<file path="src/rtl/input_conditioner.sv">
// Switch and push-button conditioner for the LSU input-peripheral bank.
// Synchronises pads, debounces, and raises press pulses and sticky flags.
module input_conditioner #(
  parameter int SW_WIDTH     = 32,
  parameter int BTN_WIDTH    = 4,
  parameter int SW_TICK      = 500000,
  parameter int BTN_DEBOUNCE = 250000
) (
  input  logic                 i_clk,
  input  logic                 i_rst,
  input  logic [SW_WIDTH-1:0]  i_sw_raw,
  input  logic [BTN_WIDTH-1:0] i_btn_raw,
  input  logic [BTN_WIDTH-1:0] i_btn_clr,
  output logic [SW_WIDTH-1:0]  o_sw_level,
  output logic [BTN_WIDTH-1:0] o_btn_level,
  output logic [BTN_WIDTH-1:0] o_btn_rise,
  output logic [BTN_WIDTH-1:0] o_btn_sticky
);

  localparam int CW = (BTN_DEBOUNCE > 1) ? $clog2(BTN_DEBOUNCE) : 1;
  localparam int TW = (SW_TICK > 1) ? $clog2(SW_TICK) : 1;

  localparam logic [CW-1:0] CNT_MAX  = CW'(BTN_DEBOUNCE - 1);
  localparam logic [TW-1:0] TICK_MAX = TW'(SW_TICK - 1);

  // Synchroniser stages.
  logic [SW_WIDTH-1:0]  r_sw_s1;
  logic [SW_WIDTH-1:0]  r_sw_s2;
  logic [BTN_WIDTH-1:0] r_btn_s1;
  logic [BTN_WIDTH-1:0] r_btn_s2;

  // Button debounce state.
  logic [CW-1:0]        r_btn_cnt [BTN_WIDTH];
  logic [BTN_WIDTH-1:0] r_btn_level;
  logic [BTN_WIDTH-1:0] r_btn_rise;
  logic [BTN_WIDTH-1:0] r_btn_sticky;

  // Switch debounce state.
  logic [TW-1:0]        r_tick_cnt;
  logic [SW_WIDTH-1:0]  r_sw_samp;
  logic [SW_WIDTH-1:0]  r_sw_level;

  // Combinational helpers.
  logic [BTN_WIDTH-1:0] w_btn_diff;
  logic [BTN_WIDTH-1:0] w_btn_done;
  logic [BTN_WIDTH-1:0] w_btn_set;
  logic                 w_tick;
  logic                 w_sw_stable;

  // Two-flop synchronisers on every pad input.
  always_ff @(posedge i_clk) begin
    if (i_rst) begin
      r_sw_s1  <= '0;
      r_sw_s2  <= '0;
      r_btn_s1 <= '0;
      r_btn_s2 <= '0;
    end else begin
      r_sw_s1  <= i_sw_raw;
      r_sw_s2  <= r_sw_s1;
      r_btn_s1 <= i_btn_raw;
      r_btn_s2 <= r_btn_s1;
    end
  end

  // Per-button flip decision: differing level that has run a full window.
  always_comb begin
    w_btn_diff = r_btn_s2 ^ r_btn_level;
    w_btn_done = '0;
    for (int b = 0; b < BTN_WIDTH; b++) begin
      w_btn_done[b] = w_btn_diff[b] && (r_btn_cnt[b] == CNT_MAX);
    end
    w_btn_set = w_btn_done & r_btn_s2;
  end

  // Button debounce counters and accepted levels.
  always_ff @(posedge i_clk) begin
    if (i_rst) begin
      r_btn_level <= '0;
      for (int b = 0; b < BTN_WIDTH; b++) begin
        r_btn_cnt[b] <= '0;
      end
    end else begin
      for (int b = 0; b < BTN_WIDTH; b++) begin
        if (!w_btn_diff[b]) begin
          r_btn_cnt[b] <= '0;
        end else if (w_btn_done[b]) begin
          r_btn_cnt[b]   <= '0;
          r_btn_level[b] <= r_btn_s2[b];
        end else begin
          r_btn_cnt[b] <= r_btn_cnt[b] + 1'b1;
        end
      end
    end
  end

  // Press pulse, registered alongside the level flip.
  always_ff @(posedge i_clk) begin
    if (i_rst) begin
      r_btn_rise <= '0;
    end else begin
      r_btn_rise <= w_btn_set;
    end
  end

  // Sticky flags; a press (including one whose pulse is showing) beats a clear.
  always_ff @(posedge i_clk) begin
    if (i_rst) begin
      r_btn_sticky <= '0;
    end else begin
      r_btn_sticky <= (r_btn_sticky & ~i_btn_clr)
                    | w_btn_set
                    | r_btn_rise;
    end
  end

  assign w_tick      = (r_tick_cnt == TICK_MAX);
  assign w_sw_stable = (r_sw_s2 == r_sw_samp);

  // Shared free-running sample tick for the switch bank.
  always_ff @(posedge i_clk) begin
    if (i_rst) begin
      r_tick_cnt <= '0;
    end else if (w_tick) begin
      r_tick_cnt <= '0;
    end else begin
      r_tick_cnt <= r_tick_cnt + 1'b1;
    end
  end

  // Accept the switch vector only when two consecutive ticks agree.
  always_ff @(posedge i_clk) begin
    if (i_rst) begin
      r_sw_samp  <= '0;
      r_sw_level <= '0;
    end else if (w_tick) begin
      r_sw_samp <= r_sw_s2;
      if (w_sw_stable) begin
        r_sw_level <= r_sw_s2;
      end
    end
  end

  assign o_sw_level   = r_sw_level;
  assign o_btn_level  = r_btn_level;
  assign o_btn_rise   = r_btn_rise;
  assign o_btn_sticky = r_btn_sticky;

endmodule

</file>
<file path="config.mk">
export PLATFORM = ihp-sg13g2
export DESIGN_NAME = input_conditioner
export DESIGN_NICKNAME = d
export VERILOG_FILES = /design/src/rtl/input_conditioner.sv
export SDC_FILE = /design/constraint.sdc
export NUM_CORES = 1
export LEC_CHECK = 0
export BUFFER_PORTS_ARGS = -buffer_cell sg13g2_buf_2
export CAP_MARGIN = 20
export CORE_MARGIN = 35
export CORE_UTILIZATION = 53
export DETAILED_ROUTE_END_ITERATION = 7
export PLACE_DENSITY = 0.78
export SLEW_MARGIN = 10
export SYNTH_ARGS = -nofsm -noshare
export SYNTH_HDL_FRONTEND = slang
export SYNTH_SLANG_ARGS = --single-unit
</file>
<file path="constraint.sdc">
create_clock -name i_clk -period 1.6 [get_ports i_clk]
set_input_delay 0.24 -clock i_clk [delete_from_list [all_inputs] [get_ports i_clk]]
set_output_delay 0.24 -clock i_clk [all_outputs]
set_load 0.01 [all_outputs]
</file>
==> results of run 1 <==
repair_timing:
action / in CTS / in global routing
setup endpoints to repair: 0 / 16
hold buffers: 0 / 0
gates resized for setup: 0 / 2
flip-flops by register name, summed over array words and instances, names as in the netlist:
signal / count
r_tick_cnt: 19
o_btn_rise: 4
o_sw_level: 32
r_btn_s2: 4
o_btn_level: 4
r_sw_s1: 32
r_btn_cnt: 72
r_sw_s2: 32
r_btn_s1: 4
r_sw_samp: 32
o_btn_sticky: 4
routing by layer:
layer   track usage  up-vias  part of all wire
Metal5            0        -          0.000068
Metal1            -     3886                 -
Metal4            0        2             0.012
Metal2       0.1456     2890              0.57
Metal3      0.08600       81              0.41
cells in the final DEF, fill, tap and decap left out, types with 26 or more instances in the layout:
cell type	n
a21oi_1	45
nor2b_1	138
dfrbpq_1	239
nor2_1	106
xnor2_1	43
buf_16	32
buf_1	58
mux2_1	32
xor2_1	78
nand2_1	104
buf_2	91
tiehi	239
nor4_1	26
cell type report:
cell class / instances / area [um^2]
Fill cell: 1649 / 11780
Sequential cell: 239 / 11710
Multi-Input combinational cell: 663 / 6779
Tie cell: 239 / 1735
Clock buffer: 41 / 1664
Timing Repair Buffer: 153 / 1332
Inverter: 22 / 119.8
Clock inverter: 1 / 5.443
cell usage after synthesis:
| master | number |
|---|---|
| dfrbpq_1 | 239 |
| or4_1 | 1 |
| and3_1 | 3 |
| nor3_1 | 6 |
| or2_1 | 7 |
| a21oi_1 | 45 |
| nor4_2 | 1 |
| buf_2 | 1 |
| buf_8 | 4 |
| nand4_1 | 24 |
| xor2_1 | 78 |
| nor2b_1 | 138 |
| xnor2_1 | 43 |
| nor2_1 | 106 |
| buf_1 | 50 |
| and2_1 | 3 |
| buf_4 | 2 |
| or3_1 | 1 |
| inv_1 | 22 |
| and4_1 | 5 |
| nor4_1 | 28 |
| nand3b_1 | 1 |
| nand2b_1 | 9 |
| nand2_1 | 104 |
| nand2_2 | 1 |
| and4_2 | 1 |
| tiehi | 1 |
| mux2_1 | 32 |
| nor3_2 | 1 |
| o21ai_1 | 1 |
| nand3_1 | 24 |
worst paths after layout:
kind                            slack (ns)  depth (start not counted)                          end
worst max-delay path                  0.08                          7  o_sw_level[27]$_SDFFE_PP0P_
worst min-delay path                  0.10                          2        r_sw_s1[8]$_SDFF_PP0_
worst max register to register        0.08                          7  o_sw_level[27]$_SDFFE_PP0P_
worst min register to register        0.26                          1        r_sw_s2[4]$_SDFF_PP0_
per-stage QoR:
step	cells	power (mW)
finish	1358	13.49
global route	1358	13.81
CTS	1358	13.56
detailed placement	1316	8.555
global placement	1316	8.549
floorplan	1220	8.467
logic make-up after synthesis:
| kind of cell | share of synthesized area |
|---|---|
| simple gates | 0.2097 |
| buf+inv | 0.03222 |
| xor+xnor | 0.09202 |
| compound gates | 0.02186 |
| flops | 0.6134 |
| other cells | 0.0003802 |
| mux | 0.03042 |
worst max-delay path: stages (launching register included):
cell and delay, ns:
dfrbpq_1 0.24, and4_2 0.23, nand2_2 0.10, or3_1 0.23, nor4_2 0.15, buf_8 0.13, buf_2 0.15, mux2_1 0.18
where the power goes:
group          switching [mW]  internal [mW]
Combinational           0.163          0.116
Clock                    1.67           3.31
Sequential             0.0352           8.19
==> summary.md, run 1 <==
| Metric | Value |
|---|---|
| Die H | ~260 um |
| Crit. Startpoint | r_tick_cnt[0]$_SDFF_PP0_ |
| Max Cap Violations | 0 |
| Post-DP Area | 0.02165 mm^2 |
| Worst-Skew Late Latency | just under 0.3 ns |
| CTS buffer count | 39 |
| Min Hold Slack | between 0.1 and 0.15 ns |
| Worst Hold Launch | i_sw_raw[8] |
| Die Wd | 259.8 um |
| Core area | around 0.035 mm^2 |
| Clk pin slew, worst setup/hold paths | ~0.03 ns |
| IO Count | 86 |
| Layout cell share with drive strength beyond 1 | 0.1046 |
| Slew headroom | 0.8316 |
| Post-layout util | 0.6647 |
| Mean Syn Cell Area | 19.44 um^2 |
| Post-synthesis cell count | 982 |
| Global Route Usage Sum | 0.05640 |
| First drt pass iteration count | 4 |
| DP HPWL | ~23000 um |
| Required time worst endpoint | roughly 1.8 ns |
| Root Driver | buf_8 |
| Critical Path Source Type | flip-flop |
| Std cell rows | approximately 50 |
| Status | finished, final reports clean |
| Critical path arrival | ~1.7 ns |
| Tcrit/Tclk final | 0.9489 |
| DR iter-0 viols | roughly 240 |
| CP Capture Type | flip-flop |
| Area Growth Syn to Fin | 22.29% |
| Area leader, netlist | dfrbpq_1 |
| Post-Synthesis Cell Area | approximately 0.019 mm^2 |
| Initial Util | 0.5435 |
| Total of warnings raised by yosys | 1 |
| Top post-synthesis cells by area | dfrbpq_1 (61%), nor2b_1 (6.6%), xor2_1 (5.9%), nor2_1 (4.0%), nand2_1 (4.0%) |
| Setup_tns | 0 ns |
| Clock Skew | approximately 0.007 ns |
| Register area share after synthesis | 0.6134 |
| Post-CTS Setup Inserts | 0 |
| DR vias/cell | slightly above 5 |
| H-tree levels | 3 |
| Lkg Pwr | 867.6 nW |
| Seq cells post-synth | 239 |
| Endpoints failing hold | 0 |
| Reg2reg start | r_tick_cnt[0]$_SDFF_PP0_ |
| Well Taps | 0 |
| Vias in the first global route | 7036 |
| Largest net degree at the start of global routing | 9 |
| DRC | 0 |
| Drt total wl | a little under 30000 um |
| CTS Buffer Depth | 3 |
| Max Slew Vio Count | 0 |
| Total congestion overflow | 0 |
| Global-route wire length before repair | ~46000 um |
| Worst Setup Path Type | flip-flop to flip-flop |
| WL Metal4 | 360 um |
| Min Tclk post-route | about 1.5 ns |
| Final Cell Area | 0.02334 mm^2 |
| Fin nets | between 1000 and 1500 |
| Measured slew at the worst slew-check pin | between 0.4 and 0.5 ns |
| Initial antenna violation count | 0 |
| Routed via count | between 6000 and 7000 |
| Clock sinks | about 240 |
| Crit-path max FO | 8 |
| Class of the worst hold path | input pin to flip-flop |
| Wl on Metal2 | ~17000 um |
| Final worst-path setup slack | just over 0.08 ns |
| Final setup fails | 0 |
| Routability Congestion | ~0.52 |
| Detail Route Antenna Nets | 0 |
| Area fraction of the dominant cell type after synthesis | 0.6134 |
| Max-fanout violation count | 0 |
| I/O Buffers | 85 |
| N_diodes | 0 |
| P per Cell Area | a little under 600 mW/mm^2 |
| Distinct cells, synth | 31 |
| Wire per inst | roughly 22 um |
| Fmax | 0.6586 GHz |
| Die Area | 0.06748 mm^2 |
| Pre-CTS WS | ~0.041 ns |
| CTS tree | built |
| WL Metal3 | roughly 12000 um |
| RSZ-0062 raised after global routing | no |
| Peak VDD IR | around 7.5 mV |
Power figures use the tool's default switching activity.
==> inputs of run 2 (changes only) <==
- BUFFER_PORTS_ARGS: -buffer_cell sg13g2_buf_2 -> default
- CORE_UTILIZATION: 53 -> 55
- DONT_BUFFER_PORTS: default -> 1
- PLACE_DENSITY: 0.78 -> 0.77
==> run 2 against run 1 <==
Against the previous run: first-iteration DRC count rose by 14%; flip-flop and latch count did not move; clock power barely moved; total power fell by 0.84%; register-to-register slack barely moved; sequential power barely moved; die area fell by 2.7%; worst hold slack got worse by 0.072 ns; critical path depth rose by 1; largest power group unchanged.
==> summary.md, run 2 (synthesized netlist as in run 1, its figures left out) <==
| Metric | Value |
|---|---|
| Required time worst endpoint | 1.77 ns (about the same) |
| CTS Buffer Depth | 3 (unchanged) |
| Setup_tns | 0 ns (unchanged) |
| Critical Path Source Type | flip-flop |
| Routability Congestion | 0.5178 (-1.2%) |
| Commonest non-fill, non-tap cell in the layout | tiehi |
| DR iter-0 viols | 273 (+14%) |
| Global-route wire length before repair | 44540 um (-3.1%) |
| Fmax | 0.6532 GHz (-0.82%) |
| First drt pass iteration count | 4 (unchanged) |
| Crit-path max FO | 8 (unchanged) |
| Die Area | 0.06568 mm^2 (-2.7%) |
| I/O Buffers | 0 (-100%) |
| Global Route Usage Sum | 0.05669 (+0.0002983) |
| Core area | 0.03379 mm^2 (-3.8%) |
| Layout cell share with drive strength beyond 1 | 0.04812 (-0.05645) |
| Cts hold-fix bufs | 0 (unchanged) |
| WL Metal4 | 263 um (-27%) |
| Std cell rows | 48 (-2.0%) |
| Detail Route Antenna Nets | 0 (unchanged) |
| Fin nets | 1288 (-7.9%) |
| Vias in the first global route | 6842 (-2.8%) |
| Clk pin slew, worst setup/hold paths | 0.02 ns (about the same) |
| Slew headroom | 0.8201 (-0.01149) |
| Critical path arrival | 1.70 ns (about the same) |
| Most frequent cells in the layout | tiehi (239), dfrbpq_1 (237), nor2b_1 (138), nor2_1 (106), nand2_1 (104) |
| CP Capture Type | flip-flop |
| Die Wd | 256.3 um (-1.3%) |
| Worst Setup Path Type | flip-flop to flip-flop |
| Min Hold Slack | 0.03218 ns (-0.07206 ns) |
| Lkg Pwr | 835.6 nW (-3.7%) |
| Max Cap Violations | 0 (unchanged) |
| Root Driver | buf_8 |
| Total congestion overflow | 0 (unchanged) |
| Tcrit/Tclk final | 0.9568 (+0.007866) |
| Pre-CTS WS | -0.09090 ns (-0.1321 ns) |
| Class of the worst hold path | input pin to flip-flop |
| Min Tclk post-route | 1.531 ns (+0.01259 ns) |
| Wl on Metal2 | 16310 um (-3.2%) |
| Max Slew Vio Count | 0 (unchanged) |
| Endpoints failing hold | 0 (unchanged) |
| Well Taps | 0 (unchanged) |
| Routed via count | 6435 (-6.2%) |
| DP HPWL | 20960 um (-8.0%) |
| Number of flip-flops in the largest register | 72 (unchanged) |
| Wire per inst | 22.51 um (+3.9%) |
| Final worst-path setup slack | 0.06912 ns (-0.01259 ns) |
| Largest net degree at the start of global routing | 188 (+179) |
| CTS tree | built |
| DRC | 0 (unchanged) |
| Final setup fails | 0 (unchanged) |
| Initial Util | 0.5649 (+0.02133) |
| CTS buffer count | 39 (unchanged) |
| Die H | 256.3 um (-1.3%) |
| Area Growth Syn to Fin | 17.46% |
| WL Metal3 | 11490 um (-5.8%) |
| DR vias/cell | 5.160 (+2.2%) |
| Max-fanout violation count | 0 (unchanged) |
| Measured slew at the worst slew-check pin | 0.4512 ns (+0.02882 ns) |
| Drt total wl | 28070 um (-4.6%) |
| Reg with most FFs | r_btn_cnt |
| H-tree levels | 3 (unchanged) |
| P per Cell Area | 596.7 mW/mm^2 (+3.2%) |
| Clock sinks | 239 (unchanged) |
| Peak VDD IR | 6.022 mV (-20%) |
| Initial antenna violation count | 0 (unchanged) |
| Clock Skew | 0.007566 ns (+0.0007538 ns) |
| IO Count | 86 (unchanged) |
| Status | finished, final reports clean |
| N_diodes | 0 (unchanged) |
| Worst-Skew Late Latency | 0.29 ns (about the same) |
[run 2: what timing repair did]
item | in CTS | in global routing
gates resized for setup | 2 | 8
setup buffers | 1 | 4
setup endpoints to repair | 8 | 21
pin swaps | 2 | 6
[run 2: power by group]
part / internal [mW] / switching, mW / total, mW
combinational: 0.0785 / 0.112 / 0.191
sequential: 8.19 / 0.0357 / 8.23
clock: 3.31 / 1.65 / 4.96
total: 11.6 / 1.80 / 13.4
[run 2: critical path: stages, from the launching register on]
cell      delay [ns]
dfrbpq_1        0.22
and4_2          0.22
nand2_2         0.08
or3_1           0.21
nor4_2          0.18
buf_8           0.13
buf_2           0.11
buf_8           0.10
mux2_1          0.16
[run 2: worst paths after layout]
kind	to	slack (ns)	cells after the start	start
worst min-delay path	o_btn_level[3]$_SDFFE_PP0P_	0.03	1	i_rst
worst max register to register	o_sw_level[12]$_SDFFE_PP0P_	0.07	8	r_tick_cnt[1]$_SDFF_PP0_
worst min register to register	r_sw_s2[30]$_SDFF_PP0_	0.25	1	r_sw_s1[30]$_SDFF_PP0_
worst max-delay path	o_sw_level[12]$_SDFFE_PP0P_	0.07	8	r_tick_cnt[1]$_SDFF_PP0_
[run 2: final cells by class]
| class | count | area [um^2] |
|---|---|---|
| Clock inverter | 1 | 5.443 |
| Multi-Input combinational cell | 663 | 6800 |
| Clock buffer | 41 | 1664 |
| Fill cell | 1554 | 11370 |
| Timing Repair Buffer | 42 | 384.7 |
| Tie cell | 239 | 1735 |
| Inverter | 22 | 119.8 |
| Sequential cell | 239 | 11710 |
[run 2: per-stage QoR]
step,power [mW],cells,area [um^2],utilization
after floorplan,8.467,1220,20810,-
after global placement,8.463,1201,20660,0.6115
after detailed placement,8.466,1202,20670,0.6117
after CTS,13.44,1245,22360,0.6617
after global routing,13.68,1247,22420,0.6635
final,13.38,1247,22420,0.6635
[run 2: routing by layer]
layer,vias up,part of all wire,GRT usage
Metal4,0,0.0094,0
Metal3,49,0.41,0.08610
Metal2,2731,0.58,0.1469
Metal5,-,0,0
Metal1,3655,-,-
==> inputs of run 3 (changes only) <==
- RECOVER_POWER: default -> 50
==> run 3 against run 2 <==
Against the previous run: wire length is essentially flat; sequential share of layout area is essentially flat; worst hold slack is essentially flat; final cell count is the same; global-route usage is the same; total power is essentially flat; utilization is essentially flat; flip-flop and latch count is the same; non-clock buffer count is the same; die area is the same; critical path type unchanged.
==> summary.md, run 3 (synthesized netlist as in run 1, its figures left out) <==
| Metric | Value |
|---|---|
| Status | finished, final reports clean |
| DR vias/cell | 5.169 (+0.17%) |
| Crit path top cell by count | buf_8 |
| Worst-Skew Late Latency | 0.29 ns (about the same) |
| Fmax | 0.6554 GHz (+0.33%) |
| CP Capture Type | flip-flop |
| Measured slew at the worst slew-check pin | 0.4512 ns (unchanged) |
| Core area | 0.03379 mm^2 (unchanged) |
| Routability Congestion | 0.5178 (unchanged) |
| Well Taps | 0 (unchanged) |
| Worst Setup Path Type | flip-flop to flip-flop |
| Clock sinks | 239 (unchanged) |
| Lkg Pwr | 835.9 nW (about the same) |
| Min Tclk post-route | 1.526 ns (-0.005112 ns) |
| Clk pin slew, worst setup/hold paths | 0.02 ns (about the same) |
| Peak VDD IR | 6.022 mV (unchanged) |
| Slew headroom | 0.8201 (unchanged) |
| Dpl cells | 1202 (unchanged) |
| Max Cap Violations | 0 (unchanged) |
| Final setup fails | 0 (unchanged) |
| Die H | 256.3 um (unchanged) |
| H-tree levels | 3 (unchanged) |
| Clock Skew | 0.007522 ns (-0.00004394 ns) |
| DRC | 0 (unchanged) |
| Post-DP Area | 0.02067 mm^2 (unchanged) |
| Layout cell share with drive strength beyond 1 | 0.04731 (-0.0008019) |
| Final Cell Area | 0.02241 mm^2 (about the same) |
| Required time worst endpoint | 1.77 ns (about the same) |
| DP HPWL | 20960 um (unchanged) |
| IO Count | 86 (unchanged) |
| First drt pass iteration count | 4 (unchanged) |
| Tcrit/Tclk final | 0.9536 (-0.003195) |
| Std cell rows | 48 (unchanged) |
| Crit-path max FO | 8 (unchanged) |
| Critical path arrival | 1.70 ns (about the same) |
| Reg with most FFs | r_btn_cnt |
| N_diodes | 0 (unchanged) |
| Reg2reg start | r_tick_cnt[1]$_SDFF_PP0_ |
| Max-fanout violation count | 0 (unchanged) |
| Cts hold-fix bufs | 0 (unchanged) |
| Power, Total | 13.38 mW (about the same) |
| Total congestion overflow | 0 (unchanged) |
| Drt total wl | 28040 um (about the same) |
| Die Wd | 256.3 um (unchanged) |
| Initial antenna violation count | 0 (unchanged) |
| Critical path's largest stage delay | 0.22 ns (about the same) |
| Cell class contributing the biggest share of worst-path delay | simple AND/OR/NAND/NOR gates |
| Root Driver | buf_8 |
| Global Route Usage Sum | 0.05669 (unchanged) |
| Vias in the first global route | 6842 (unchanged) |
| DR iter-0 viols | 285 (+4.4%) |
| Buf/Inv on CP | 3 (unchanged) |
| Global-route wire length before repair | 44540 um (unchanged) |
| Class of the worst hold path | input pin to flip-flop |
| I/O Buffers | 0 (unchanged) |
| CP max stage cell | dfrbpq_1 |
| Initial Util | 0.5649 (unchanged) |
| Crit. Startpoint | r_tick_cnt[1]$_SDFF_PP0_ |
| Endpoints failing hold | 0 (unchanged) |
| Fin nets | 1288 (unchanged) |
| Die Area | 0.06568 mm^2 (unchanged) |
| Most frequent cells in the layout | tiehi (239), dfrbpq_1 (237), nor2b_1 (138), nor2_1 (106), nand2_1 (104) |
| Area Growth Syn to Fin | 17.42% (about the same) |
| Worst Hold Launch | i_rst |
| CTS Buffer Depth | 3 (unchanged) |
| Detail Route Antenna Nets | 0 (unchanged) |
| CTS buffer count | 39 (unchanged) |
| Largest net degree at the start of global routing | 188 (unchanged) |
| CTS tree | built |
| P per Cell Area | 596.8 mW/mm^2 (about the same) |
| Number of flip-flops in the largest register | 72 (unchanged) |
| Final std cells w/o fill | 1247 (unchanged) |
| Commonest non-fill, non-tap cell in the layout | tiehi |
| Routed via count | 6446 (+0.17%) |
| CP cell instances | and4_2 -> nand2_2 -> or3_1 -> nor4_2 -> buf_8 -> buf_2 -> buf_8 -> mux2_1 |
| Max Slew Vio Count | 0 (unchanged) |
| Wire per inst | 22.49 um (about the same) |
| Critical Path Source Type | flip-flop |
==> run 3: final timing paths <==
path | slack [ns] | end | cells past startpoint
worst min register to register | 0.25 | r_sw_s2[30]$_SDFF_PP0_ | 1
worst max-delay path | 0.07 | o_sw_level[12]$_SDFFE_PP0P_ | 8
worst min-delay path | 0.03 | o_btn_level[3]$_SDFFE_PP0P_ | 1
worst max register to register | 0.07 | o_sw_level[12]$_SDFFE_PP0P_ | 8
==> run 3: worst reg2reg max path, stage by stage (launching register included) <==
cell and delay [ns]:
dfrbpq_1 0.22, and4_2 0.22, nand2_2 0.08, or3_1 0.21, nor4_2 0.18, buf_8 0.13
buf_2 0.11, buf_8 0.10, mux2_1 0.16
==> run 3: cell type report <==
| type | count | area (um^2) |
|---|---|---|
| fillers | 1554 | 11380 |
| multi-input cells | 663 | 6793 |
| clock inverters | 1 | 5.443 |
| repair buffers | 42 | 384.7 |
| flip-flops and latches | 239 | 11710 |
| clock buffers | 41 | 1664 |
| tie cells | 239 | 1735 |
| inverters | 22 | 119.8 |
==> run 3: through the flow <==
step / TNS [ns] / worst slack (ns) / hold slack (ns) / util
2_1_floorplan: 0 / 0.08514 / 0.2464 / -
3_3_place_gp: 0 / 0.1587 / 0.2487 / 0.6115
3_5_place_dp: -0.7037 / -0.09090 / 0.2478 / 0.6117
4_1_cts: 0 / 0.02356 / 0.01301 / 0.6617
5_1_grt: -0.002586 / -0.001378 / 0.001218 / 0.6633
6_report: 0 / 0.07423 / 0.03209 / 0.6633
==> run 3: what timing repair did <==
| action | in CTS | in global routing |
|---|---|---|
| setup buffers | 1 | 4 |
| pin swaps | 2 | 6 |
| gates resized for setup | 2 | 8 |
| endpoints found under the setup margin | 8 | 21 |
==> run 3: per-layer routing <==
layer,wire [um],vias to the layer above,global-route usage
Metal5,0,-,0
Metal4,291,0,0
Metal3,11490,49,0.08610
Metal2,16260,2742,0.1469
Metal1,-,3655,-
==> run 3: report_power, final <==
part	switching, mW	internal, mW	total [mW]
sequential	0.0355	8.19	8.23
combinational	0.112	0.0785	0.191
clock	1.65	3.31	4.96
